### config.mk
export PLATFORM = asap7
export DESIGN_NAME = cpu_sequencer
export DESIGN_NICKNAME = d
export VERILOG_FILES = /design/src/rtl/cpu_sequencer.sv
export SDC_FILE = /design/constraint.sdc
export NUM_CORES = 1
export LEC_CHECK = 0
export BUFFER_PORTS_ARGS = -buffer_cell BUFx2_ASAP7_75t_R
export CORE_MARGIN = 2.5
export CORE_UTILIZATION = 25
export CORNER = TC
export CTS_CLUSTER_DIAMETER = 25
export DETAILED_ROUTE_END_ITERATION = 6
export GPL_TIMING_DRIVEN = 0
export SLEW_MARGIN = 20
export SYNTH_ARGS = -nofsm -noshare
export SYNTH_HDL_FRONTEND = slang
export SYNTH_SLANG_ARGS = --single-unit
### constraint.sdc
# times in ps, capacitances in fF
create_clock -name clk -period 344 [get_ports clk]
set_clock_uncertainty 15 [all_clocks]
set_input_delay 0 -clock clk [delete_from_list [all_inputs] [get_ports clk]]
set_output_delay 0 -clock clk [all_outputs]
set_load 0.5 [all_outputs]
### src/rtl/cpu_sequencer.sv
// Instruction sequencer: steps the CPU through FETCH/DECODE/EXECUTE/WRITEBACK,
// with run/step control, a HALT trap and a wrapping retired-instruction counter.
module cpu_sequencer #(
  parameter int COUNT_W = 8
) (
  input  logic               clk,
  input  logic               reset,
  input  logic               run,
  input  logic               step,
  input  logic               resume,
  input  logic               halt_op,
  input  logic               cu_reg_we,
  output logic               ir_load,
  output logic               pc_en,
  output logic               reg_we,
  output logic [2:0]         state,
  output logic               busy,
  output logic               halted,
  output logic [COUNT_W-1:0] instr_count
);

  typedef enum logic [2:0] {
    S_IDLE      = 3'd0,
    S_FETCH     = 3'd1,
    S_DECODE    = 3'd2,
    S_EXECUTE   = 3'd3,
    S_WRITEBACK = 3'd4,
    S_HALT      = 3'd5
  } state_t;

  // Plain 3-bit register so the unused codes 6-7 stay representable.
  logic [2:0]         r_state;
  logic [2:0]         w_state_nxt;
  logic               r_single;
  logic               w_single_nxt;
  logic [COUNT_W-1:0] r_count;

  always_ff @(posedge clk or negedge reset) begin
    if (!reset) begin
      r_state  <= S_IDLE;
      r_single <= 1'b0;
      r_count  <= '0;
    end else begin
      r_state  <= w_state_nxt;
      r_single <= w_single_nxt;
      if (r_state == S_WRITEBACK)
        r_count <= r_count + COUNT_W'(1);
    end
  end

  always_comb begin
    w_state_nxt  = S_IDLE;
    w_single_nxt = r_single;
    case (r_state)
      S_IDLE: begin
        if (run) begin
          w_state_nxt  = S_FETCH;
          w_single_nxt = 1'b0;
        end else if (step) begin
          w_state_nxt  = S_FETCH;
          w_single_nxt = 1'b1;
        end else begin
          w_state_nxt  = S_IDLE;
        end
      end
      S_FETCH:     w_state_nxt = S_DECODE;
      S_DECODE:    w_state_nxt = halt_op ? S_HALT : S_EXECUTE;
      S_EXECUTE:   w_state_nxt = S_WRITEBACK;
      S_WRITEBACK: w_state_nxt = (r_single || !run) ? S_IDLE : S_FETCH;
      S_HALT:      w_state_nxt = resume ? S_IDLE : S_HALT;
      default:     w_state_nxt = S_IDLE;
    endcase
  end

  // Moore strobes; only reg_we additionally qualifies on the control unit.
  assign ir_load     = (r_state == S_FETCH);
  assign pc_en       = (r_state == S_WRITEBACK);
  assign reg_we      = (r_state == S_WRITEBACK) && cu_reg_we;
  assign busy        = (r_state >= S_FETCH) && (r_state <= S_WRITEBACK);
  assign halted      = (r_state == S_HALT);
  assign state       = r_state;
  assign instr_count = r_count;

endmodule

==> results of run 1 <==
worst paths after layout:
kind	startpoint	end	slack (ps)	depth (start not counted)
min in group asynchronous	reset	instr_count[7]$_DFFE_PN0P_	3	5
setup reg to reg	instr_count[2]$_DFFE_PN0P_	instr_count[7]$_DFFE_PN0P_	107	4
hold reg to reg	instr_count[7]$_DFFE_PN0P_	instr_count[7]$_DFFE_PN0P_	50	2
max in group asynchronous	reset	r_single$_DFFE_PN0P_	290	5
setup / recovery	state[0]$_DFF_PN0_	reg_we	106	4
hold / removal	run	r_single$_DFFE_PN0P_	3	5
Yosys cell counts:
| master | instances | area, um^2 |
|---|---|---|
| BUFx6f_ASAP7_75t_R | 1 | 0.146 |
| OR5x1_ASAP7_75t_R | 1 | 0.117 |
| XNOR2x2_ASAP7_75t_R | 7 | 1.12 |
| AND2x2_ASAP7_75t_R | 1 | 0.0875 |
| BUFx2_ASAP7_75t_R | 1 | 0.0729 |
| XNOR2x1_ASAP7_75t_R | 2 | 0.350 |
| INVx2_ASAP7_75t_R | 2 | 0.117 |
| OA21x2_ASAP7_75t_R | 1 | 0.102 |
| OR2x2_ASAP7_75t_R | 2 | 0.175 |
| NOR2x1_ASAP7_75t_R | 3 | 0.262 |
| NAND2x1_ASAP7_75t_R | 1 | 0.0875 |
| AO32x1_ASAP7_75t_R | 1 | 0.117 |
| INVx1_ASAP7_75t_R | 10 | 0.437 |
| NAND2x2_ASAP7_75t_R | 1 | 0.146 |
| AOI22x1_ASAP7_75t_R | 1 | 0.146 |
| OR4x1_ASAP7_75t_R | 2 | 0.204 |
| AO33x2_ASAP7_75t_R | 1 | 0.146 |
| TIEHIx1_ASAP7_75t_R | 1 | 0.0437 |
| AO21x1_ASAP7_75t_R | 2 | 0.175 |
| AND3x1_ASAP7_75t_R | 4 | 0.350 |
| DFFASRHQNx1_ASAP7_75t_R | 12 | 4.55 |
| OR3x1_ASAP7_75t_R | 4 | 0.350 |
registers in the layout (all words and copies together) (netlist names):
register / flops
instr_count: 8
state: 3
r_single: 1
per-layer routing:
| metal | up-vias | routed length (um) |
|---|---|---|
| M1 | 286 | - |
| M2 | 379 | 82 |
| M3 | 32 | 84 |
| M4 | 11 | 36 |
| M5 | 0 | 8 |
| M6 | 0 | 0 |
| M7 | - | 0 |
per-stage QoR:
| stage | cells | cell area, um^2 | total power [uW] | hold slack (ps) | util [%] |
|---|---|---|---|---|---|
| after floorplan | 72 | 9.78 | 131 | -36.2 | - |
| after global placement | 136 | 12.6 | 161 | -9.13 | 36.8 |
| after detailed placement | 136 | 12.6 | 162 | -8.88 | 36.8 |
| after CTS | 154 | 14.0 | 199 | 0.499 | 40.9 |
| after global routing | 155 | 14.1 | 207 | 3.83 | 41.1 |
| final | 155 | 14.1 | 197 | 3.02 | 41.1 |
timing repair:
item / CTS / global route
endpoints found under the hold margin: 16 / 1
setup endpoints to repair: 0 / 0
hold buffers: 14 / 1
cell usage in the layout (no fill, tap or decap):
cell type                 n
DFFASRHQNx1_ASAP7_75t_R  12
NAND2x2_ASAP7_75t_R       1
OR4x1_ASAP7_75t_R         2
AO21x1_ASAP7_75t_R        2
AO33x2_ASAP7_75t_R        1
OA21x2_ASAP7_75t_R        1
NAND2x1_ASAP7_75t_R       1
NOR2x1_ASAP7_75t_R        3
AO32x1_ASAP7_75t_R        1
XNOR2x2_ASAP7_75t_R       7
XNOR2x1_ASAP7_75t_R       2
OR5x1_ASAP7_75t_R         1
AND3x1_ASAP7_75t_R        4
TIEHIx1_ASAP7_75t_R      12
BUFx6f_ASAP7_75t_R        1
OR3x1_ASAP7_75t_R         4
AOI22x1_ASAP7_75t_R       1
BUFx2_ASAP7_75t_R        41
OR2x2_ASAP7_75t_R         2
INVx1_ASAP7_75t_R        10
BUFx8_ASAP7_75t_R         1
AND2x2_ASAP7_75t_R        1
INVx2_ASAP7_75t_R         2
cells by family after synthesis:
kind of cell | after synthesis
buf+inv | 14
other cells | 1
flops | 12
xor+xnor | 9
compound gates | 6
simple gates | 19
tightest hold or removal path, cell delays in order:
cell and delay (ps):
BUFx2_ASAP7_75t_R 13, BUFx2_ASAP7_75t_R 18, BUFx2_ASAP7_75t_R 18, AOI22x1_ASAP7_75t_R 8
BUFx2_ASAP7_75t_R 18
layout make-up:
cell class                      count  area, um^2
Fill cell                         186        20.2
Sequential cell                    12        4.55
Multi-Input combinational cell     34        3.94
Timing Repair Buffer               37        2.70
Tap cell                           42        1.22
Inverter                           12       0.554
Tie cell                           12       0.525
Clock buffer                        4       0.394
Buffer                              2       0.219
where the power goes:
part | internal [uW] | total, uW | switching, uW
combinational | 55.9 | 98.9 | 42.9
clock | 18.6 | 32.2 | 13.6
sequential | 52.6 | 65.7 | 13.1
total | 127 | 197 | 69.7
==> results, run 1 <==
- The flow ran to the end, and the final reports show no timing, DRC or antenna violations.
- The floorplan core area is roughly 34 um^2.
- The count of input and output buffers is 22.
- Relative to the synthesized area, the layout overhead comes to 51.6%.
- The residual DRC count is 0.
- The synthesized area per cell is between 0.15 and 0.2 um^2.
- After Yosys synthesis, XOR and XNOR cells account for 15.8% of the synthesized area.
- The total vias in the final route is a little over 700.
- Across the run, the number of max-cap violations was 0.
- In the global route stage, M3 resource usage came out at 3.49%.
- Among all stages on the critical path, the largest delay is contributed by DFFASRHQNx1_ASAP7_75t_R.
- TritonCTS built the clock tree.
- The standby leakage power is between 0.009 and 0.01 uW.
- The aggregate routed wire length is roughly 210 um.
- The all-layer global routing usage is 2.19%.
- The busiest layer in global routing is M2.
- The synthesized cell area is 9.30 um^2.
- The number of gates given a new drive strength after cts is 0.
- STA classifies the critical path endpoint as a primary output.
- In this design, the stage delay of the slowest critical-path cell is 82 ps.
- The count of antenna-violating nets left after detailed routing is 0.
- The die is 11.1 um tall.
- Clock tree synthesis selected as its root buffer the cell BUFx2_ASAP7_75t_R.
- The first-pass GRT wire length is roughly 340 um.
- The number of global-route vias before repair was 711.
- Broken down by cell family, the worst path's largest delay share belongs to simple AND/OR/NAND/NOR gates.
- The number of sinks on the clock net is 12.
- After synthesis, the largest family of logic cells by area is simple AND/OR/NAND/NOR gates.
- Traced cell by cell, the critical path runs through NAND2x2 > NOR2x1 > AND2x2 > BUFx2.
- The clock latency at the later pin of the worst-skew pair is 41 ps.
- The post-CTS setup buffer count is 0.
- The sum of buffers and inverters on the critical path is 1.
- The startpoint class of the critical path is a flop.
- OpenSTA, run right after detailed placement, puts the worst setup slack at roughly 100 ps.
- The highest attainable clock frequency is 4190 MHz.
- Setup repair after global routing left no endpoint under its margin.
- Of the cells placed in the final design, the portion with a size suffix greater than 1 is 51.3%.
- The clock buffer count from CTS is 3.
- The largest buffer count on any clock path is 2.
- The number of nets at the end of the flow is between 100 and 150.
- The detailed placer's ending HPWL is 170 um.
- CTS built an H-tree with a depth of 1.
- The pin count of the biggest net entering global routing is 13.
- Of the total synthesized cell area, the portion taken by full adders, half adders and majority gates is 0%.
- The total number of placement rows is 21.
- The post-route fraction of the period consumed by the critical path is 69.3%.
- For this run the aggregate overflow at the end of global routing stands at 0.
- The required arrival time at the worst endpoint is 329 ps.
- The highest ir drop seen on vdd is between 2 and 3 mV.
- In this run the tightest slew margin relative to its limit is 81.8%.
- The top fanout value on the critical path is 5.
- The flip-flop and latch count after synthesis is 12.
- 0 antenna diodes ended up in the layout.
- The synthesized instance count is 61.
- Synthesis instantiated 22 different standard cells from the library.
- Dividing the detail-routed wire length by the instance count gives 1.35 um.
- The tightest min-delay check is of the in -> reg type.
- The total setup violations reported at the end of the flow is 0.
- The synthesized-area fraction occupied by ao, oa, aoi and oai cells is 7.37%.
- The actual transition at the worst max-transition pin is 58.2 ps.
- The full die area is ~120 um^2.
- The detailed router finished its first iteration with 4 violations.
- The die width is 11.1 um.
- The power per standard cell area is 14,000 nW/um^2.
- Of the total synthesized cell area, the portion taken by AND, OR, NAND and NOR gates is 19.1%.
- The setup slack after layout is 106 ps.
- The M4 global-route usage is 2.61%.
- Dividing the detail-routed via count by the number of cells gives 4.57.
- For this run, the number of Yosys warnings is 1.
- The category of the critical setup timing path is reg -> out.
- The first-pass detailed-route iteration total is 2.
- For the worst setup path, the data arrival time is about 220 ps.
- The count of pins over their slew limit is 0.
- The hold violation total from the final report is 0.
- In the global route stage, M2 resource usage came out at 4.15%.
- The global placement routability congestion is 0.473.
- After clock tree synthesis, the clock-pin slew on the worst setup and hold paths is 23 ps.
- The sequential-to-total area share from yosys stat is 48.9%.
- The top-level port count is 23.
- The setup total negative slack is 0 ps.
- The time the worst path needs with I/O delays and setup is between 200 and 250 ps.
- The effective utilization at floorplan is 27.1%.
No activity file was read; power rests on OpenSTA's default activity.
==> inputs of run 2 (changes only) <==
clock period = 224 ps   (was 344 ps; I/O delays follow)
==> results, run 2 (synthesis results as in run 1) <==
- The flow ran to the end, but the final reports show violations.
- The checks that failed: setup timing.
- The fraction of final layout cells with drive strength greater than 1 is 52.6% (+1.3 points).
- Tracing the worst setup path back leads to its startpoint at state[2]$_DFF_PN0_.
- The register-to-register path setup slack is -6 ps (-112 ps).
- The highest ir drop seen on vdd is 4.79 mV (+63%).
- The path category of the worst min-delay check is in -> reg.
- The detailed placer's ending HPWL was 169 um (-0.88%).
- The cell count of the worst hold path came to 5 (unchanged).
- The core occupancy in the finished layout is 41.8% (+0.72 points).
- The first-pass GRT wire length is 340 um (+1.2%).
- The total vias in the final route was 700 (-1.1%).
- The max-capacitance violation count is 0 (unchanged).
- The count of pins over their slew limit is 0 (unchanged).
- The clock transition at the registers of the reported paths is 21 ps (-2 ps).
- The clock latency at the later pin of the worst-skew pair was 40 ps (about the same).
- The floorplan core area came to 34.3 um^2 (unchanged).
- The count of antenna-violating nets left after detailed routing is 0 (unchanged).
- The worst setup path is captured at a flop.
- The clock buffer count from CTS is 3 (unchanged).
- Dividing the final minimum period by the clock period gives 103%.
- The effective utilization at floorplan was 27.1% (unchanged).
- The largest buffer count on any clock path came to 2 (unchanged).
- The required arrival time at the worst endpoint is 232 ps (-97 ps).
- The actual transition at the worst max-transition pin is 54.2 ps (-4.06 ps).
- Among the stages of the critical path, the cell type that occurs most often is OR4x1_ASAP7_75t_R.
- Setup repair after global routing could not meet its margin everywhere.
- The aggregate routed wire length is 208 um (-0.95%).
- The cell count of the worst reg-to-reg path is 4 (unchanged).
- Relative to the synthesized area, the layout overhead comes to 54.2%.
- The top fanout value on the critical path is 3 (-2).
- The worst register-to-register path begins at state[2]$_DFF_PN0_.
- The number of global-route vias before repair is 742 (+4.4%).
- The reg-to-reg critical path endpoint is instr_count[7]$_DFFE_PN0P_.
- The tightest slew margin relative to the limit is 83.1% (+1.3 points).
- The data arrival time of the critical path is 237 ps (+14 ps).
- The leftover overflow at the end of global routing is 0 (unchanged).
- The total number of placement rows was 21 (unchanged).
- The first-pass detailed-route iteration total is 2 (unchanged).
- The number of vias per cell after detailed routing is 4.49 (-1.8%).
- The standby leakage power came to 0.0103 uW (+4.8%).
- The category of the critical setup timing path is reg -> reg.
- The worst-path cell with the longest stage delay is DFFASRHQNx1_ASAP7_75t_R.
- The detail-routed net length per standard cell was 1.33 um (-1.6%).
- The die width came to 11.1 um (unchanged).
- The top-level port count came to 23 (unchanged).
- The total setup violations reported at the end of the flow is 1 (+1).
- The count of input and output buffers is 22 (unchanged).
- The power per standard cell area was 22,200 nW/um^2 (+59%).
- The maximum cell stage delay along the critical path is 64 ps (-18 ps).
- The logic depth of the worst setup path including buffers is 4 (unchanged).
- The full die area is 123 um^2 (unchanged).
- Subtracting the final worst setup slack from the clock period gives around 230 ps.
- Following the worst setup path forward leads to its endpoint at instr_count[7]$_DFFE_PN0P_.
- The number of sinks on the clock net is 12 (unchanged).
- The number of flip-flops in the largest register was 8 (unchanged).
- The hold violation total from the final report came to 0 (unchanged).
- Static timing analysis puts the maximum clock frequency at 4350 MHz.
- The initial detailed-routing violation count is 6 (+2).
- The number of H-tree branching levels came to 1 (unchanged).
- The most common cell after layout, fill and taps aside is BUFx2_ASAP7_75t_R.
- The clock tree from TritonCTS is built.
- The die boundary height is 11.1 um (unchanged).
- The setup slack after layout came to -5.78 ps (-111 ps).
- On the critical path the largest part of the delay comes from simple AND/OR/NAND/NOR gates.
- The all-layer global routing usage was 2.20% (+0.0059 points).
- The sum of buffers and inverters on the critical path is 0 (-1).
- The startpoint class of the critical path is a flop.
- The residual DRC count is 0 (unchanged).
- The total inserted antenna cells was 0 (unchanged).
- The global placement routability congestion is 0.476 (+0.57%).
- The cell sitting at the root of the clock tree is a BUFx2_ASAP7_75t_R.
- The number of nets at the end of the flow came to 122 (+0.83%).
- The top cell types in the final layout, fill and taps aside, are 37 x BUFx2_ASAP7_75t_R, 12 x DFFASRHQNx1_ASAP7_75t_R, 12 x TIEHIx1_ASAP7_75t_R.
- The final hold slack was 1.90 ps (-1.12 ps).
- Traced cell by cell, the critical path runs through OR4x1 > OR4x1 > OR3x1 > XNOR2x1.
- The pin count of the biggest net entering global routing is 13 (unchanged).
## run 2: cell types whose count changed in the layout (fill, tap and decap cells not counted), sizes merged
cell,change
BUF,+1
## run 2: cell type report
cell class | count | area [um^2]
plain buffers | 2 | 0.233
clock buffers | 4 | 0.394
fillers | 176 | 19.9
inverters | 12 | 0.569
multi-input cells | 34 | 3.99
flip-flops and latches | 12 | 4.55
well taps | 42 | 1.22
tie cells | 12 | 0.525
repair buffers | 38 | 2.86
## run 2: power by group
part | switching (uW) | total [uW] | internal [uW]
clock | 20.1 | 48.6 | 28.5
sequential | 17.8 | 98.5 | 80.7
combinational | 73.2 | 171 | 98.1
## run 2: routing by layer
| layer | track usage (%) | up-vias | routed length, um |
|---|---|---|---|
| M1 | - | 286 | - |
| M2 | 3.81 | 368 | 73 |
| M3 | 3.76 | 39 | 87 |
| M4 | 2.97 | 7 | 43 |
| M5 | 0.433 | 0 | 4 |
| M6 | 0 | 0 | 0 |
| M7 | 0 | - | 0 |
## run 2: worst register-to-register path: cells and delay by family (launching register included)
family	cells	stage delay (ps)
xor+xnor	1	13
flops	1	64
simple gates	3	121
## run 2: how the worst min path moves through the flow
stage | start | slack [ps] | endpoint
2_1_floorplan | reset | -36 | instr_count[0]$_DFFE_PN0P_
3_3_place_gp | reset | -9 | instr_count[7]$_DFFE_PN0P_
3_5_place_dp | reset | -9 | instr_count[7]$_DFFE_PN0P_
4_1_cts | resume | 0.02 | state[0]$_DFF_PN0_
5_1_grt | resume | 2 | state[0]$_DFF_PN0_
6_report | resume | 2 | state[0]$_DFF_PN0_
## run 2: per-stage QoR
step	setup TNS [ps]	power, uW	setup WS [ps]	instances	area [um^2]
6_report	-5.78	318	-5.78	156	14.3
5_1_grt	-31.5	334	-11.3	156	14.3
4_1_cts	-23.1	315	-7.40	155	14.1
3_5_place_dp	-19.9	249	-12.6	136	12.6
3_3_place_gp	-13.4	247	-10.1	136	12.6
2_1_floorplan	-1.47	201	-1.47	72	9.78
## run 2: repair_timing
action                                 in CTS  in global routing
hold buffers                               12                  0
setup endpoints to repair                   7                  7
pin swaps                                   1                  3
resized for setup                           0                  4
endpoints found under the hold margin      16                  0
setup buffers                               3                  1
==> inputs of run 3 (changes only) <==
PLACE_DENSITY = 0.44   (was unset)
==> results, run 3 (synthesis results as in run 1) <==
- In this run the critical register-to-register path is launched from state[1]$_DFF_PN0_.
- The count of pins over their slew limit came to 0 (unchanged).
- The top cell types in the final layout, fill and taps aside, are 37 x BUFx2_ASAP7_75t_R, 12 x DFFASRHQNx1_ASAP7_75t_R, 12 x TIEHIx1_ASAP7_75t_R.
- The area added between synthesis and finish is 58.8%.
- The die boundary height came to 11.1 um (unchanged).
- The total inserted antenna cells is 0 (unchanged).
- The largest buffer count on any clock path is 2 (unchanged).
- The number of vias per cell after detailed routing is 4.58 (+2.1%).
- The max-capacitance violation count is 0 (unchanged).
- STA classifies the critical path endpoint as a flop.
- The register area is 4.55 um^2 (unchanged).
- The cell count of the worst reg-to-reg path is 5 (+1).
- The most critical setup path has its startpoint at state[1]$_DFF_PN0_.
- The kind of cell adding the most delay to the critical path is simple AND/OR/NAND/NOR gates.
- The effective utilization at floorplan is 27.1% (unchanged).
- The total vias in the final route is 733 (+4.7%).
- The first-pass detailed-route iteration total is 2 (unchanged).
- The count of antenna-violating nets left after detailed routing is 0 (unchanged).
- The number of global-route vias before repair is 659 (-11%).
- The number of flip-flops in the largest register was 8 (unchanged).
- The setup total negative slack came to -17.8 ps (-12.1 ps).
- The highest attainable clock frequency is 4250 MHz (-2.3%).
- The detailed placer's ending HPWL is 172 um (+2.1%).
- The number of nets at the end of the flow is 126 (+3.3%).
- The sum of buffers and inverters on the critical path is 1 (+1).
- The area of the multi-input gates is 4.11 um^2 (+2.9%).
- The checks that failed: setup timing.
- The time the worst path needs with I/O delays and setup was 235 ps (+5.52 ps).
- The top fanout value on the critical path was 5 (+2).
- The all-layer global routing usage is 2.23% (+0.028 points).
- The clock latency at the later pin of the worst-skew pair is 41 ps (about the same).
- The number of sinks on the clock net is 12 (unchanged).
- The critical path is of the reg -> reg type.
- The setup slack after layout came to -11.3 ps (-5.52 ps).
- The die width came to 11.1 um (unchanged).
- The worst setup path is launched from a flop.
- The power per standard cell area is 22,600 nW/um^2 (+1.9%).
- The number of filler cells placed in the layout is 199 (+13%).
- The final total power is 334 uW (+4.9%).
- The clock buffer count from CTS is 3 (unchanged).
- The floorplan core area is 34.3 um^2 (unchanged).
- CTS placed an instance of BUFx2_ASAP7_75t_R at the clock tree root.
- The residual DRC count was 0 (unchanged).
- The highest ir drop seen on vdd is 5.06 mV (+5.7%).
- The pin count of the biggest net entering global routing is 13 (unchanged).
- The flow ran to the end, but the final reports show violations.
- The full die area was 123 um^2 (unchanged).
- The total number of placement rows came to 21 (unchanged).
- The detail-routed net length per standard cell is 1.41 um (+5.9%).
- The global placement routability congestion is 0.459 (-3.6%).
- The hold violation total from the final report is 0 (unchanged).
- The total setup violations reported at the end of the flow came to 4 (+3).
- The first-pass GRT wire length is 332 um (-2.4%).
- TritonCTS built the clock tree.
- Setup repair after global routing could not meet its margin everywhere.
- The maximum cell stage delay along the critical path came to 62 ps (-2 ps).
- The register-to-register path setup slack is -11 ps (-6 ps).
- The required arrival time at the worst endpoint came to 233 ps (about the same).
- The critical path ends at instr_count[7]$_DFFE_PN0P_.
- The clock transition at the registers of the reported paths came to 24 ps (+3 ps).
- The count of input and output buffers is 22 (unchanged).
- The aggregate routed wire length is 226 um (+8.7%).
- The fraction of final layout cells with drive strength greater than 1 was 55.1% (+2.5 points).
- The standby leakage power is 0.0108 uW (+4.8%).
- The critical path goes through BUFx6f > NAND2x2 > OR4x1 > OR3x1 > XNOR2x1.
- The initial detailed-routing violation count was 29 (+23).
- The tightest slew margin relative to the limit was 82.7% (-0.33 points).
- The logic depth of the worst setup path including buffers is 5 (+1).
- The most common cell after layout, fill and taps aside is BUFx2_ASAP7_75t_R.
- The reg-to-reg critical path endpoint is instr_count[7]$_DFFE_PN0P_.
- The startpoint of the worst hold path is run.
- The data arrival time of the critical path came to 244 ps (+6 ps).
- On the critical path, the stage with the largest delay is an instance of DFFASRHQNx1_ASAP7_75t_R.
- The actual transition at the worst max-transition pin is 55.2 ps (+1.04 ps).
- The number of H-tree branching levels is 1 (unchanged).
- The top-level port count came to 23 (unchanged).
- The leftover overflow at the end of global routing is 0 (unchanged).
- The post-route fraction of the period consumed by the critical path is 105% (+2.5 points).
- In this run the worst hold path is classified as in -> reg.
-- run 3: cell count changes in the layout (fill, tap and decap cells not counted), sizes merged --
cell  previous run  this run
BUF             44        48
-- run 3: area by class of cell --
cell class	count	share of cell area [%]
multi-input combinational	34	27.8
tie	12	3.55
tap	42	8.29
timing repair buffer	42	21.5
clock buffer	4	2.67
sequential	12	30.8
buffer	2	1.58
inverter	12	3.75
-- run 3: timing repair --
item                       4_1_cts  5_1_grt
hold endpoints to repair        16        0
hold buffers                    14        0
pin swaps                        2        3
setup endpoints to repair        8       10
setup buffers                    1        5
gates resized for setup          2        4
-- run 3: stage by stage --
| stage | cell area (um^2) | utilization [%] | instances | setup slack, ps | hold slack, ps |
|---|---|---|---|---|---|
| 6_report | 14.8 | 43.1 | 160 | -11.3 | 0.361 |
| 5_1_grt | 14.8 | 43.1 | 160 | -15.8 | 0.235 |
| 4_1_cts | 14.1 | 41.2 | 155 | -10.9 | 0.0756 |
| 3_5_place_dp | 12.6 | 36.8 | 136 | -13.6 | -8.01 |
| 3_3_place_gp | 12.6 | 36.8 | 136 | -11.5 | -8.62 |
| 2_1_floorplan | 9.78 | - | 72 | -1.47 | -36.2 |
-- run 3: how the worst min path moves through the flow --
stage                                  to  slack [ps]  cells after the start
6_report             r_single$_DFFE_PN0P_         0.4                      5
5_1_grt                state[2]$_DFF_PN0_         0.2                      4
4_1_cts              r_single$_DFFE_PN0P_        0.08                      5
3_5_place_dp         r_single$_DFFE_PN0P_          -8                      1
3_3_place_gp           state[1]$_DFF_PN0_          -9                      1
2_1_floorplan  instr_count[0]$_DFFE_PN0P_         -36                      0
-- run 3: layer usage --
metal / wire length, um / up-vias / global-route usage (%) / share of wire (%)
M5: 20 / 0 / 1.67 / 8.8
M6: 0 / 0 / 0 / 0
M3: 109 / 35 / 4.10 / 48
M2: 75 / 388 / 3.90 / 33
M4: 21 / 18 / 1.37 / 9.3
M7: 0 / - / 0 / 0
M1: - / 292 / - / -
-- run 3: report_power, final --
part | switching [uW] | internal, uW | total (uW)
combinational | 75.3 | 109 | 185
sequential | 18.1 | 80.7 | 98.8
clock | 21.8 | 28.6 | 50.4
-- run 3: worst min-delay path, delay by kind of cell --
family	cells	cell delay, ps
buf+inv	4	66
compound gates	1	8
